[config.mk]
export PLATFORM = ihp-sg13g2
export DESIGN_NAME = gray_seq_ctrl_flat
export DESIGN_NICKNAME = d
export VERILOG_FILES = /design/src/rtl/gray_seq_if.sv /design/src/rtl/gray_seq_ctrl.sv /design/src/flat_wrapper.sv
export SDC_FILE = /design/constraint.sdc
export NUM_CORES = 1
export LEC_CHECK = 0
export ABC_CLOCK_PERIOD_IN_PS = 3000
export BUFFER_PORTS_ARGS = -buffer_cell sg13g2_buf_2
export CAP_MARGIN = 15
export CORE_MARGIN = 20
export CORE_UTILIZATION = 44
export DETAILED_ROUTE_END_ITERATION = 7
export PLACE_DENSITY = 0.74
export SETUP_SLACK_MARGIN = 0.1
export SLEW_MARGIN = 20
export SYNTH_ARGS = -nofsm -noshare
export SYNTH_HDL_FRONTEND = slang
export SYNTH_SLANG_ARGS = --single-unit
[constraint.sdc]
create_clock -name clk -period 3 [get_ports clk]
set_clock_uncertainty 0.2 [all_clocks]
set_input_delay 0.6 -clock clk [delete_from_list [all_inputs] [get_ports clk]]
set_output_delay 0.6 -clock clk [all_outputs]
set_load 0.01 [all_outputs]
[src/rtl/gray_seq_if.sv]
// Control/config and code-output bundle for gray_seq_ctrl.
// master: configuration/control side plus consumer ready; slave: the sequencer.
interface gray_seq_if #(
  parameter int unsigned WIDTH = 4,
  parameter int unsigned DIV_W = 4
);
  logic             start;
  logic             abort;
  logic [WIDTH-1:0] cfg_first;
  logic [WIDTH-1:0] cfg_last;
  logic             cfg_dir;
  logic             cfg_loop;
  logic [DIV_W-1:0] cfg_div;
  logic             out_valid;
  logic             out_ready;
  logic [WIDTH-1:0] out_bin;
  logic [WIDTH-1:0] out_gray;
  logic             busy;
  logic             done;
  logic             wrap;
  logic             err;

  modport master (
    output start, abort, cfg_first, cfg_last, cfg_dir, cfg_loop, cfg_div, out_ready,
    input  out_valid, out_bin, out_gray, busy, done, wrap, err
  );

  modport slave (
    input  start, abort, cfg_first, cfg_last, cfg_dir, cfg_loop, cfg_div, out_ready,
    output out_valid, out_bin, out_gray, busy, done, wrap, err
  );
endinterface

[src/rtl/gray_seq_ctrl.sv]
// Gray-code sequencer: walks a cyclic binary range up or down, presenting each
// code with its Gray equivalent on a valid/ready port, with optional looping and
// a programmable idle gap after each transfer.
// Optional macro GRAY_CHECK_EN adds a sticky Gray-adjacency checker on err.
module gray_seq_ctrl #(
  parameter int unsigned WIDTH = 4,
  parameter int unsigned DIV_W = 4
) (
  input logic      clk,
  input logic      rst_n,
  gray_seq_if.slave bus
);

  typedef enum logic [1:0] {
    S_IDLE    = 2'd0,
    S_PRESENT = 2'd1,
    S_GAP     = 2'd2,
    S_DONE    = 2'd3
  } state_t;

  state_t           state_q, state_n;
  logic [WIDTH-1:0] bin_q, bin_n;
  logic [WIDTH-1:0] gray_q;
  logic [DIV_W-1:0] gap_q, gap_n;
  logic [WIDTH-1:0] first_q, last_q;
  logic             dir_q, loop_q;
  logic [DIV_W-1:0] div_q;
  logic             valid_q, busy_q, done_q, wrap_q;
  logic             wrap_n;
  logic             cfg_load;
  logic             xfer;

  // valid_q is high exactly while in PRESENT, so it doubles as the transfer qualifier
  assign xfer = valid_q & bus.out_ready;

  // State register
  always_ff @(posedge clk or negedge rst_n) begin
    if (!rst_n) state_q <= S_IDLE;
    else        state_q <= state_n;
  end

  // Next-state, next code, gap counter and wrap decode; abort overrides everything
  always_comb begin
    state_n  = state_q;
    bin_n    = bin_q;
    gap_n    = gap_q;
    wrap_n   = 1'b0;
    cfg_load = 1'b0;
    if (bus.abort) begin
      state_n = S_IDLE;
    end else begin
      unique case (state_q)
        S_IDLE: begin
          if (bus.start) begin
            cfg_load = 1'b1;
            bin_n    = bus.cfg_first;
            state_n  = S_PRESENT;
          end
        end
        S_PRESENT: begin
          if (xfer) begin
            if ((bin_q == last_q) && !loop_q) begin
              state_n = S_DONE;
            end else begin
              if (bin_q == last_q) begin
                bin_n  = first_q;
                wrap_n = 1'b1;
              end else if (dir_q) begin
                bin_n = bin_q - WIDTH'(1);
              end else begin
                bin_n = bin_q + WIDTH'(1);
              end
              if (div_q == '0) begin
                state_n = S_PRESENT;
              end else begin
                state_n = S_GAP;
                gap_n   = div_q;
              end
            end
          end
        end
        S_GAP: begin
          gap_n = gap_q - DIV_W'(1);
          if (gap_q <= DIV_W'(1)) state_n = S_PRESENT;
        end
        S_DONE: state_n = S_IDLE;
        default: state_n = S_IDLE;
      endcase
    end
  end

  // Code, gap counter and registered status outputs
  always_ff @(posedge clk or negedge rst_n) begin
    if (!rst_n) begin
      bin_q   <= '0;
      gray_q  <= '0;
      gap_q   <= '0;
      valid_q <= 1'b0;
      busy_q  <= 1'b0;
      done_q  <= 1'b0;
      wrap_q  <= 1'b0;
    end else begin
      bin_q   <= bin_n;
      gray_q  <= bin_n ^ (bin_n >> 1);
      gap_q   <= gap_n;
      valid_q <= (state_n == S_PRESENT);
      busy_q  <= (state_n == S_PRESENT) || (state_n == S_GAP);
      done_q  <= (state_n == S_DONE);
      wrap_q  <= wrap_n;
    end
  end

  // Configuration snapshot taken on an accepted start
  always_ff @(posedge clk or negedge rst_n) begin
    if (!rst_n) begin
      first_q <= '0;
      last_q  <= '0;
      dir_q   <= 1'b0;
      loop_q  <= 1'b0;
      div_q   <= '0;
    end else if (cfg_load) begin
      first_q <= bus.cfg_first;
      last_q  <= bus.cfg_last;
      dir_q   <= bus.cfg_dir;
      loop_q  <= bus.cfg_loop;
      div_q   <= bus.cfg_div;
    end
  end

`ifdef GRAY_CHECK_EN
  logic [WIDTH-1:0] prev_q;
  logic             armed_q;
  logic             err_q;

  // Sticky adjacency check; first transfer of a pass and after a loop reload is exempt
  always_ff @(posedge clk or negedge rst_n) begin
    if (!rst_n) begin
      prev_q  <= '0;
      armed_q <= 1'b0;
      err_q   <= 1'b0;
    end else if (cfg_load) begin
      armed_q <= 1'b0;
      err_q   <= 1'b0;
    end else if (xfer) begin
      if (armed_q && ($countones(prev_q ^ gray_q) != 1)) err_q <= 1'b1;
      prev_q  <= gray_q;
      armed_q <= !((bin_q == last_q) && loop_q);
    end
  end

  assign bus.err = err_q;
`else
  assign bus.err = 1'b0;
`endif

  assign bus.out_valid = valid_q;
  assign bus.out_bin   = bin_q;
  assign bus.out_gray  = gray_q;
  assign bus.busy      = busy_q;
  assign bus.done      = done_q;
  assign bus.wrap      = wrap_q;

endmodule

[src/flat_wrapper.sv]
// flat-port wrapper written by rule: the top's interface ports become plain ports
module gray_seq_ctrl_flat 
#(
  parameter int unsigned WIDTH = 4,
  parameter int unsigned DIV_W = 4
)
  (clk, rst_n, bus_start, bus_abort, bus_cfg_first, bus_cfg_last, bus_cfg_dir, bus_cfg_loop, bus_cfg_div, bus_out_ready, bus_out_valid, bus_out_bin, bus_out_gray, bus_busy, bus_done, bus_wrap, bus_err);
  gray_seq_if #(.WIDTH(WIDTH), .DIV_W(DIV_W)) bus_i ();
  input logic clk;
  input logic rst_n;
  input wire logic [$bits(bus_i.start)-1:0] bus_start;
  input wire logic [$bits(bus_i.abort)-1:0] bus_abort;
  input wire logic [$bits(bus_i.cfg_first)-1:0] bus_cfg_first;
  input wire logic [$bits(bus_i.cfg_last)-1:0] bus_cfg_last;
  input wire logic [$bits(bus_i.cfg_dir)-1:0] bus_cfg_dir;
  input wire logic [$bits(bus_i.cfg_loop)-1:0] bus_cfg_loop;
  input wire logic [$bits(bus_i.cfg_div)-1:0] bus_cfg_div;
  input wire logic [$bits(bus_i.out_ready)-1:0] bus_out_ready;
  output wire logic [$bits(bus_i.out_valid)-1:0] bus_out_valid;
  output wire logic [$bits(bus_i.out_bin)-1:0] bus_out_bin;
  output wire logic [$bits(bus_i.out_gray)-1:0] bus_out_gray;
  output wire logic [$bits(bus_i.busy)-1:0] bus_busy;
  output wire logic [$bits(bus_i.done)-1:0] bus_done;
  output wire logic [$bits(bus_i.wrap)-1:0] bus_wrap;
  output wire logic [$bits(bus_i.err)-1:0] bus_err;
  assign bus_i.start = bus_start;
  assign bus_i.abort = bus_abort;
  assign bus_i.cfg_first = bus_cfg_first;
  assign bus_i.cfg_last = bus_cfg_last;
  assign bus_i.cfg_dir = bus_cfg_dir;
  assign bus_i.cfg_loop = bus_cfg_loop;
  assign bus_i.cfg_div = bus_cfg_div;
  assign bus_i.out_ready = bus_out_ready;
  assign bus_out_valid = bus_i.out_valid;
  assign bus_out_bin = bus_i.out_bin;
  assign bus_out_gray = bus_i.out_gray;
  assign bus_busy = bus_i.busy;
  assign bus_done = bus_i.done;
  assign bus_wrap = bus_i.wrap;
  assign bus_err = bus_i.err;
  gray_seq_ctrl #(.WIDTH(WIDTH), .DIV_W(DIV_W)) u_core (.clk(clk), .rst_n(rst_n), .bus(bus_i));
endmodule
==> results of run 1 <==
==> worst max-delay path by stage <==
stage / startpoint / endpoint / depth (start not counted)
4_1_cts: u_core.bus.out_bin[2] / u_core.bus.out_gray[1] / 7
5_1_grt: u_core.bus.out_bin[2] / u_core.bus.out_gray[1] / 7
3_3_place_gp: bus_abort / u_core.loop_q / 6
3_5_place_dp: bus_abort / u_core.last_q[0] / 6
2_1_floorplan: bus_abort / u_core.bus.out_gray[1] / 7
6_report: u_core.bus.out_bin[2] / u_core.bus.out_gray[1] / 7
==> registers in the layout, summed over array words and instances (netlist names) <==
| name | cells |
|---|---|
| u_core.bus.done | 1 |
| u_core.last_q | 4 |
| u_core.bus.busy | 1 |
| u_core.bus.wrap | 1 |
| u_core.state_q | 2 |
| u_core.loop_q | 1 |
| u_core.bus.out_valid | 1 |
| u_core.dir_q | 1 |
| u_core.div_q | 4 |
| u_core.first_q | 4 |
| u_core.gap_q | 4 |
| u_core.bus.out_bin | 4 |
| u_core.bus.out_gray | 3 |
==> cells in the mapped netlist <==
library cell  number
nor3_2             1
a21oi_1            8
dfrbpq_1          31
or2_2              1
nor2_1            12
mux2_1            17
nor3_1             7
mux2_2             2
buf_1              5
nand2b_1           5
inv_1             15
nand2b_2           1
tielo              1
buf_8              2
buf_4              2
a22oi_1            4
and2_1             3
xor2_1             3
nand3_1            7
nor2b_1            6
a21o_1             4
o21ai_1           11
nand2_1            6
nand4_1            1
a221oi_1           4
or2_1              2
nor4_1             5
or3_1              1
xnor2_1            9
==> worst reg2reg max path: stages (launching register included) <==
cell	delay, ns
dfrbpq_1	0.29
xnor2_1	0.14
nand4_1	0.28
buf_1	0.21
nor3_2	0.09
nor4_1	0.06
a221oi_1	0.27
xor2_1	0.16
==> power by group <==
| group | switching [mW] | internal (mW) |
|---|---|---|
| combinational | 0.133 | 0.156 |
| sequential | 0.0599 | 0.689 |
| clock | 0.0951 | 0.110 |
| total | 0.288 | 0.955 |
==> metal layers <==
| layer | vias up | share of wire | wire, µm |
|---|---|---|---|
| Metal1 | 712 | - | - |
| Metal3 | 23 | 0.44 | 2350 |
| Metal2 | 557 | 0.54 | 2860 |
| Metal4 | 0 | 0.017 | 90 |
| Metal5 | - | 0 | 0 |
==> placed cells by master (no fill, tap or decap), types with 5 or more instances in the layout <==
master	count
buf_2	30
inv_1	16
buf_4	9
nand3_1	7
nand2b_1	5
mux2_1	17
dfrbpq_1	31
nor2b_1	6
nor4_1	5
o21ai_1	11
xnor2_1	9
buf_1	11
nor2_1	12
nand2_1	6
a21oi_1	8
nor3_1	7
==> cell families after synthesis <==
group                  Yosys count  share of synthesized area
AND/OR/NAND/NOR                 58                      0.169
AO/OA/AOI/OAI                   31                      0.105
flip-flops                      31                      0.492
buffers and inverters           24                     0.0628
multiplexers                    19                      0.113
XOR/XNOR                        12                     0.0564
other                            1                    0.00235
==> stage by stage <==
step | hold slack (ns) | cells | power, mW | setup WS (ns)
final | 0.123 | 218 | 1.24 | 1.17
after global routing | 0.135 | 218 | 1.31 | 1.02
after CTS | 0.125 | 218 | 1.25 | 1.18
after detailed placement | 0.111 | 208 | 1.05 | 1.06
after global placement | 0.110 | 208 | 1.04 | 1.07
after floorplan | 0.0958 | 176 | 0.963 | 1.27
==> layout make-up <==
cell class	count	area, µm²
Fill cell	380	3160
Tie cell	1	7.26
Sequential cell	31	1520
Clock buffer	9	131
Clock inverter	1	5.44
Inverter	15	81.6
Multi-Input combinational cell	120	1370
Timing Repair Buffer	41	352
==> metrics.md, run 1 <==
| Metric | Value |
|---|---|
| Hold Path Sink | `u_core.first_q[1]` |
| DP HPWL | `4160 µm` |
| Global route overflow | `0` |
| FF-to-FF End | `u_core.bus.out_gray[1]` |
| Slowest CP cell | `dfrbpq_1` |
| Synthesis-to-layout area growth | `12.2%` |
| F_max | `about 550 MHz` |
| Global-route wire length before repair | `~8300 µm` |
| Endpoints failing setup | `0` |
| Syn_nets | `slightly below 200` |
| Tot GR Track Use | `0.0506` |
| Power Dens Cells | `359 nW/µm²` |
| Final Hold Vio Count | `0` |
| Buf/Inv on CP | `1` |
| DR WL/cell | `24.3 µm` |
| IO buf count | `30` |
| I/O pin cnt | `32` |
| Hold WC Path Type | `register to register` |
| R2R Setup Slk | `~1.2 ns` |
| DR DRC count | `0` |
| Die area | `approximately 15000 µm²` |
| Starting Density | `0.466` |
| Synthesis-stage register bit count | `31` |
| RSZ-0062 raised after global routing | `false` |
| Initial detailed-routing violation count | `71` |
| # nets final | `238` |
| Synth area leader | `dfrbpq_1` |
| Yosys top cell area share | `0.492` |
| Max-cap violations | `0` |
| Ant diodes | `0` |
| First-pass detailed-route iteration total | `4` |
| Mean Syn Cell Area | `about 18 µm²` |
| Setup TNS | `0 ns` |
| Peak VDD IR | `0.00305 V` |
| Placed Instance Area | `3330 µm²` |
| Clock Pin Slew Worst Setup and Hold Paths | `0.04 ns` |
| Final slew viol count | `0` |
| Global Route Metal4 Usage | `0` |
| Later-pin clock latency in the skew report | `0.23 ns` |
| Post-CTS Setup Bufs | `0` |
| ANT nets after route | `0` |
| Worst hold path startpoint | `u_core.first_q[1]` |
| Largest stage delay on the critical path | `just under 0.3 ns` |
| Fin util | `0.523` |
| # rows | `21` |
| Hold buffer count at CTS | `0` |
| Crit-path max FO | `8` |
| CTS tree | `done` |
| Worst Reg-to-Reg Cells | `7` |
| Num CTS Buffers | `9` |
| Tapcells | `0` |
| CP required | `just under 3 ns` |
| Global Route Metal2 Usage | `0.127` |
| Min cycle time layout | `1.83 ns` |
| Root Driver | `buf_4` |
| Metal3 Use GR | `0.0811` |
| Fraction of layout instances using a drive strength above 1 | `0.202` |
| Critical Path AT | `1.73 ns` |
| LEAKAGE | `215 nW` |
| RePlAce Congestion | `0.481` |
| Crit-path cells | `xnor2_1 > nand4_1 > buf_1 > nor3_2 > nor4_1 > a221oi_1 > xor2_1` |
| Vias per inst | `5.93` |
| Via count | `1292` |
| Synth Cell Area | `3090 µm²` |
| Yosys warnings | `1` |
| Initial antenna violation count | `0` |
| H-tree Lvls | `3` |
| Distinct cell type count of the synthesized netlist | `29` |
| Hold Path Depth | `1` |
| Critical path type | `register to register` |
| CP Launch Type | `register` |
| Cell family with most CP delay | `simple AND/OR/NAND/NOR gates` |
| Worst setup EP type | `register` |
| GRT Max-Usage Layer | `Metal2` |
| Relative slew slack | `0.880` |
| Die Height | `between 100 and 150 µm` |
| Final Cycle Share | `0.610` |
| Die width | `124 µm` |
| Final instance area | `3470 µm²` |
| Worst r2r src | `u_core.bus.out_bin[2]` |
| CTS sink cnt | `31` |
| Max-fanout violation count | `0` |
| Largest net degree at the start of global routing | `9` |
| Post-synthesis sequential area ratio | `0.492` |
| Outcome | `complete, no violations` |
| Vias in the first global route | `~1300` |
| Area contributors post-synth | `dfrbpq_1, mux2_1, xnor2_1` |
| Core ar. | `6630 µm²` |
| DRT Wirelength | `5300 µm` |
| Resize count post-CTS | `0` |
| Clock Tree Buf Depth | `2` |
| Mapped Cells | `176` |
| Worst Tran Pin Value | `between 0.3 and 0.4 ns` |
(Power assumes the default switching activity.)
==> run 2, diff against run 1 <==
Settings changed: ABC_AREA set to 1, ABC_CLOCK_PERIOD_IN_PS 3000 to 1500, PLACE_DENSITY 0.74 to 0.77.
Clock period 3 ns to 1.5 ns, I/O delays scaled along.
==> metrics.md, run 2 <==
| Metric | Value |
|---|---|
| PnR worst setup slack | `0.111 ns (-1.06 ns)` |
| Global route overflow | `0 (unchanged)` |
| Hold Path Depth | `3 (+2)` |
| Yosys warnings | `1 (unchanged)` |
| Starting Density | `0.465 (-0.000884)` |
| Die Height | `123 µm (-0.26%)` |
| Register area | `1530 µm² (+0.72%)` |
| Hold WC Path Type | `input pin to register` |
| Initial antenna violation count | `0 (unchanged)` |
| Synth area leader | `dfrbpq_1` |
| Outcome | `complete, no violations` |
| Worst r2r src | `u_core.bus.out_bin[3]` |
| Worst Reg-to-Reg Cells | `11 (+4)` |
| Relative slew slack | `0.908 (+0.0277)` |
| DP HPWL | `4440 µm (+6.7%)` |
| RSZ-0062 raised after global routing | `true` |
| Worst setup EP type | `register` |
| Clock Tree Buf Depth | `2 (unchanged)` |
| Placed Instance Area | `3410 µm² (+2.6%)` |
| Clock Pin Slew Worst Setup and Hold Paths | `0.04 ns (about the same)` |
| I/O pin cnt | `32 (unchanged)` |
| Setup TNS | `0 ns (unchanged)` |
| GRT Max-Usage Layer | `Metal2` |
| Final Hold Vio Count | `0 (unchanged)` |
| Core ar. | `6590 µm² (-0.57%)` |
| Worst hold path startpoint | `bus_cfg_loop` |
| Max-cap violations | `0 (unchanged)` |
| Endpoints failing setup | `0 (unchanged)` |
| Vias in the first global route | `1496 (+11%)` |
| ANT nets after route | `0 (unchanged)` |
| Global-route wire length before repair | `9010 µm (+8.6%)` |
| CTS tree | `done` |
| Commonest cells after routing, fill and taps aside | `buf_2, nand2_1, buf_1` |
| Via count | `1493 (+16%)` |
| Final slew viol count | `0 (unchanged)` |
| First-pass detailed-route iteration total | `4 (unchanged)` |
| DRT Wirelength | `5920 µm (+12%)` |
| Pwr Total | `2.47 mW (+99%)` |
| Tot GR Track Use | `0.0541 (+0.00351)` |
| CTS sink cnt | `31 (unchanged)` |
| Most common cell after layout, fill and taps aside | `buf_2` |
| Synth Cell Area | `3070 µm² (-0.76%)` |
| Fraction of layout instances using a drive strength above 1 | `0.267 (+0.0656)` |
| Crit-path max FO | `4 (-4)` |
| Synthesis-to-layout area growth | `22.7%` |
| Ant diodes | `0 (unchanged)` |
| CP required | `1.40 ns (-1.50 ns)` |
| Initial detailed-routing violation count | `53 (-25%)` |
| Die area | `15200 µm² (-0.52%)` |
| Min cycle time layout | `1.39 ns (-0.441 ns)` |
| Largest net degree at the start of global routing | `9 (unchanged)` |
| Area contributors post-synth | `dfrbpq_1, nand2_1, mux2_1` |
| RePlAce Congestion | `0.519 (+7.9%)` |
| Hold Path Sink | `u_core.loop_q` |
| Layout fillers | `366 (-3.7%)` |
| Most frequent cells after synthesis | `nand2_1, dfrbpq_1, inv_1` |
| Mapped Cells | `202 (+15%)` |
| Distinct cell type count of the synthesized netlist | `25 (-14%)` |
| Global Route Metal4 Usage | `0.00337 (+0.00337)` |
| Global Route Metal2 Usage | `0.137 (+0.0103)` |
| Later-pin clock latency in the skew report | `0.22 ns (about the same)` |
| # nets final | `293 (+23%)` |
| Critical Path AT | `1.29 ns (-0.44 ns)` |
| Num CTS Buffers | `9 (unchanged)` |
| IO buf count | `30 (unchanged)` |
| Root Driver | `buf_4` |
| # rows | `21 (unchanged)` |
| DR WL/cell | `21.7 µm (-11%)` |
| Metal3 Use GR | `0.0828 (+0.00165)` |
| Mean Syn Cell Area | `15.2 µm² (-14%)` |
| FF-to-FF End | `u_core.bus.out_gray[2]` |
| Vias per inst | `5.47 (-7.7%)` |
| R2R Setup Slk | `0.11 ns (-1.06 ns)` |
| Die width | `123 µm (-0.26%)` |
| Synthesis-stage register bit count | `31 (unchanged)` |
| Multi-input logic area | `1400 µm² (+2.0%)` |
| Critical path type | `register to register` |
| Post-synthesis sequential area ratio | `0.495 (+0.00378)` |
| CP Launch Type | `register` |
| Final Cycle Share | `0.926 (+0.316)` |
| Power Dens Cells | `657 nW/µm² (+83%)` |
| Worst Tran Pin Value | `0.231 ns (-0.0695 ns)` |
| Peak VDD IR | `0.00767 V (+150%)` |
| LEAKAGE | `197 nW (-8.0%)` |
| Hold buffer count at CTS | `0 (unchanged)` |
| Yosys top cell area share | `0.495 (+0.00378)` |
| Most used DFF post-synth | `dfrbpq_1` |
| Tapcells | `0 (unchanged)` |
| DP Worst Slack | `0.0406 ns (-1.02 ns)` |
| Syn_nets | `221 (+13%)` |
| DR DRC count | `0 (unchanged)` |
| Max-fanout violation count | `0 (unchanged)` |
| Count leader, synth | `nand2_1` |
| H-tree Lvls | `3 (unchanged)` |
| F_max | `720 MHz (+32%)` |
| Final instance area | `3760 µm² (+8.5%)` |
[run 2: cell count changes after synthesis, moves of 4 or more]
cell / change
nand2_1: +33
inv_1: +11
nand2_2: +9
nor2_1: +9
mux2_1: -7
a21o_1: -4
nand2b_1: -4
nor2b_1: -4
nor4_1: -4
[run 2: metrics by stage]
step           utilization  std cells  hold WS [ns]
2_1_floorplan            -        202        0.0784
3_3_place_gp         0.518        242        0.0903
3_5_place_dp         0.518        242         0.102
4_1_cts              0.549        260        0.0341
5_1_grt              0.571        273        0.0324
6_report             0.571        273        0.0487
[run 2: worst max-delay path by stage]
stage                          start                endpoint  slack, ns
2_1_floorplan  u_core.bus.out_bin[1]  u_core.bus.out_gray[1]       0.17
3_3_place_gp   u_core.bus.out_bin[0]         u_core.bus.busy       0.07
3_5_place_dp   u_core.bus.out_bin[0]         u_core.bus.busy       0.04
4_1_cts             u_core.last_q[3]         u_core.gap_q[3]        0.1
5_1_grt        u_core.bus.out_bin[3]         u_core.gap_q[3]       0.02
6_report       u_core.bus.out_bin[3]  u_core.bus.out_gray[2]       0.11
[run 2: power by group]
| part | switching, mW | internal, mW |
|---|---|---|
| logic | 0.337 | 0.287 |
| registers | 0.0787 | 1.36 |
| clock network | 0.188 | 0.221 |
| total | 0.604 | 1.87 |
[run 2: layout make-up]
class / count / share of cell area
flip-flops and latches: 31 / 0.407
multi-input cells: 139 / 0.371
repair buffers: 66 / 0.146
inverters: 26 / 0.0376
clock buffers: 9 / 0.0347
tie cells: 1 / 0.00193
clock inverters: 1 / 0.00145
[run 2: logic make-up (layout without fill, tap and decap cells)]
kind of cell | count (synthesis) | after routing | synth area share
xor gates and xnor gates | 12 | 12 | 0.0568
muxes | 10 | 10 | 0.0592
and+or+nand+nor | 90 | 90 | 0.242
other | 1 | 1 | 0.00237
buffers and inverters | 31 | 102 | 0.0586
DFF | 31 | 31 | 0.495
AOI/OAI and AO/OA | 27 | 27 | 0.0858
[run 2: what timing repair did]
action,CTS,global route
pin swaps,7,12
setup endpoints to repair,9,12
gates resized for setup,4,13
setup buffers,8,13
[run 2: worst max-delay path, stage by stage (launching register included)]
cell      delay, ns
dfrbpq_2       0.19
xnor2_1        0.12
nand2_2        0.10
nor2_2         0.11
buf_1          0.09
buf_2          0.08
nand2_1        0.05
nand3_1        0.06
a21oi_2        0.08
inv_1          0.05
nand3_1        0.08
nand2_1        0.04
[run 2: routing by layer]
metal / wire length [µm] / vias up
Metal1: - / 812
Metal4: 305 / 0
Metal2: 3150 / 642
Metal3: 2460 / 39
Metal5: 0 / -
==> run 3, diff against run 2 <==
Settings changed: ABC_CLOCK_PERIOD_IN_PS 1500 to 1300, PLACE_DENSITY 0.77 to 0.74.
Clock period 1.5 ns to 1.3 ns, I/O delays scaled along.
==> metrics.md, run 3 (synthesis gave the netlist of run 2 again) <==
| Metric | Value |
|---|---|
| Failing checks | `negative setup slack` |
| Final Cycle Share | `1.09 (+0.163)` |
| Fraction of layout instances using a drive strength above 1 | `0.278 (+0.0106)` |
| Ant diodes | `0 (unchanged)` |
| Layout fillers | `356 (-2.7%)` |
| Die width | `123 µm (unchanged)` |
| Via count | `1555 (+4.2%)` |
| Crit-path max FO | `4 (unchanged)` |
| RePlAce Congestion | `0.523 (+0.89%)` |
| Worst setup EP type | `register` |
| IO buf count | `30 (unchanged)` |
| Final Hold Vio Count | `0 (unchanged)` |
| Multi-input logic area | `1410 µm² (+0.91%)` |
| Max-fanout violation count | `0 (unchanged)` |
| Outcome | `finished with violations` |
| # rows | `21 (unchanged)` |
| Fin util | `0.603 (+0.0322)` |
| CP Launch Type | `register` |
| Die Height | `123 µm (unchanged)` |
| Largest stage delay on the critical path | `0.19 ns (about the same)` |
| Initial antenna violation count | `0 (unchanged)` |
| P_sw | `0.750 mW (+24%)` |
| Peak VDD IR | `0.00527 V (-31%)` |
| Global-route wire length before repair | `9760 µm (+8.3%)` |
| RSZ-0062 raised after global routing | `true` |
| Hold WC Path Type | `input pin to register` |
| Slowest CP cell | `dfrbpq_2` |
| Hold WS | `0.0214 ns (-0.0273 ns)` |
| Critical path type | `register to register` |
| Pwr Total | `2.99 mW (+21%)` |
| Register area | `1530 µm² (+0.24%)` |
| Starting Density | `0.465 (unchanged)` |
| PnR worst setup slack | `-0.116 ns (-0.226 ns)` |
| Power Dens Cells | `753 nW/µm² (+15%)` |
| Switching portion of total power | `0.251 (+0.00589)` |
| ANT nets after route | `0 (unchanged)` |
| CTS sink cnt | `31 (unchanged)` |
| Buf/Inv on CP | `1 (-2)` |
| LEAKAGE | `185 nW (-6.2%)` |
| I/O pin cnt | `32 (unchanged)` |
| Later-pin clock latency in the skew report | `0.22 ns (about the same)` |
| DR DRC count | `0 (unchanged)` |
| CP required | `1.21 ns (-0.19 ns)` |
| Flop pwr share | `0.554 (-0.028)` |
| First-pass detailed-route iteration total | `4 (unchanged)` |
| DRT Wirelength | `6190 µm (+4.6%)` |
| Internal power | `2.24 mW (+20%)` |
| F_max | `706 MHz (-1.8%)` |
| Clock Pin Slew Worst Setup and Hold Paths | `0.04 ns (about the same)` |
| Num CTS Buffers | `9 (unchanged)` |
| Final slew viol count | `0 (unchanged)` |
| Synthesis-to-layout area growth | `29.6%` |
| DP HPWL | `4680 µm (+5.5%)` |
| Commonest cells after routing, fill and taps aside | `buf_1, buf_2, nand2_1` |
| Vias in the first global route | `1634 (+9.2%)` |
| Combinational power share | `0.260 (+0.007)` |
| H-tree Lvls | `3 (unchanged)` |
| Tot GR Track Use | `0.0581 (+0.00396)` |
| Die area | `15200 µm² (unchanged)` |
| Most common cell after layout, fill and taps aside | `buf_1` |
| Max-cap violations | `0 (unchanged)` |
| # nets final | `309 (+5.5%)` |
| Initial detailed-routing violation count | `69 (+30%)` |
| Worst Tran Pin Value | `0.259 ns (+0.0289 ns)` |
| Crit-path cells | `xnor2_1 > nand2_2 > nor2_2 > buf_1 > nor2_1 > nor2_1 > nand2_1 > nand3_1 > nand2_2 > nand2_2 > nand2b_2 > nand2_1 > nand2_1` |
| Clock power frac | `0.186 (+0.020)` |
| DR WL/cell | `21.0 µm (-3.2%)` |
| CTS tree | `done` |
| Global route overflow | `0 (unchanged)` |
| Endpoints failing setup | `14 (+14)` |
| Largest net degree at the start of global routing | `9 (unchanged)` |
| Setup TNS | `-1.25 ns (-1.25 ns)` |
| Critical Path AT | `1.32 ns (+0.03 ns)` |
| Core ar. | `6590 µm² (unchanged)` |
| Min cycle time layout | `1.42 ns (+0.0261 ns)` |
| Clock Tree Buf Depth | `2 (unchanged)` |
| Vias per inst | `5.27 (-3.6%)` |
| Tapcells | `0 (unchanged)` |
| Cell family with most CP delay | `simple AND/OR/NAND/NOR gates` |
| Root Driver | `buf_4` |
| Relative slew slack | `0.897 (-0.0115)` |
-- run 3: cell types whose count changed in the layout (fill, tap and decap cells not counted), sizes merged --
| cell | delta |
|---|---|
| buf | +21 |
| dlygate4sd3 | +1 |
-- run 3: layout make-up --
| class | count | area share |
|---|---|---|
| clock buffer | 15 | 0.0438 |
| tie | 1 | 0.00183 |
| clock inverter | 1 | 0.00137 |
| inverter | 26 | 0.0361 |
| sequential | 31 | 0.386 |
| timing repair buffer | 82 | 0.176 |
| multi-input combinational | 139 | 0.355 |
-- run 3: tightest hold or removal path, stage by stage --
cell,delay [ns]
buf_2,0.07
nand2_1,0.04
o21ai_1,0.04
-- run 3: per-layer routing --
layer	vias up	track usage	wire length, µm
Metal1	847	-	-
Metal2	664	0.141	3280
Metal3	44	0.0956	2660
Metal4	0	0.00122	245
Metal5	-	0	0
-- run 3: power groups by stage --
stage / clock network, mW / logic [mW] / registers (mW)
3_5_place_dp: 0 / 0.707 / 1.66
3_3_place_gp: 0 / 0.686 / 1.66
2_1_floorplan: 0 / 0.418 / 1.67
4_1_cts: 0.561 / 0.758 / 1.66
6_report: 0.557 / 0.778 / 1.66
5_1_grt: 0.609 / 0.868 / 1.67
-- run 3: final timing paths --
check | cells after the start | slack, ns | end | startpoint
setup / recovery | 13 | -0.12 | u_core.bus.out_gray[0] | u_core.last_q[3]
hold / removal | 3 | 0.02 | u_core.first_q[0] | bus_cfg_first[0]
setup reg to reg | 13 | -0.12 | u_core.bus.out_gray[0] | u_core.last_q[3]
hold reg to reg | 2 | 0.11 | u_core.first_q[1] | u_core.first_q[1]
max in group asynchronous | 2 | 0.53 | u_core.bus.out_gray[1] | rst_n
min in group asynchronous | 1 | 0.05 | u_core.gap_q[0] | rst_n
-- run 3: repair_timing --
action,4_1_cts,5_1_grt
endpoints found under the setup margin,17,25
pin swaps,18,11
gates resized for setup,13,9
hold endpoints to repair,0,1
hold buffers,0,1
setup buffers,8,5
-- run 3: stage by stage --
stage | setup slack [ns] | area [µm²] | instances
after floorplan | 0.00328 | 3070 | 202
after global placement | -0.0547 | 3610 | 265
after detailed placement | -0.106 | 3610 | 265
after CTS | -0.0797 | 3900 | 289
after global routing | -0.215 | 3970 | 295
final | -0.116 | 3970 | 295
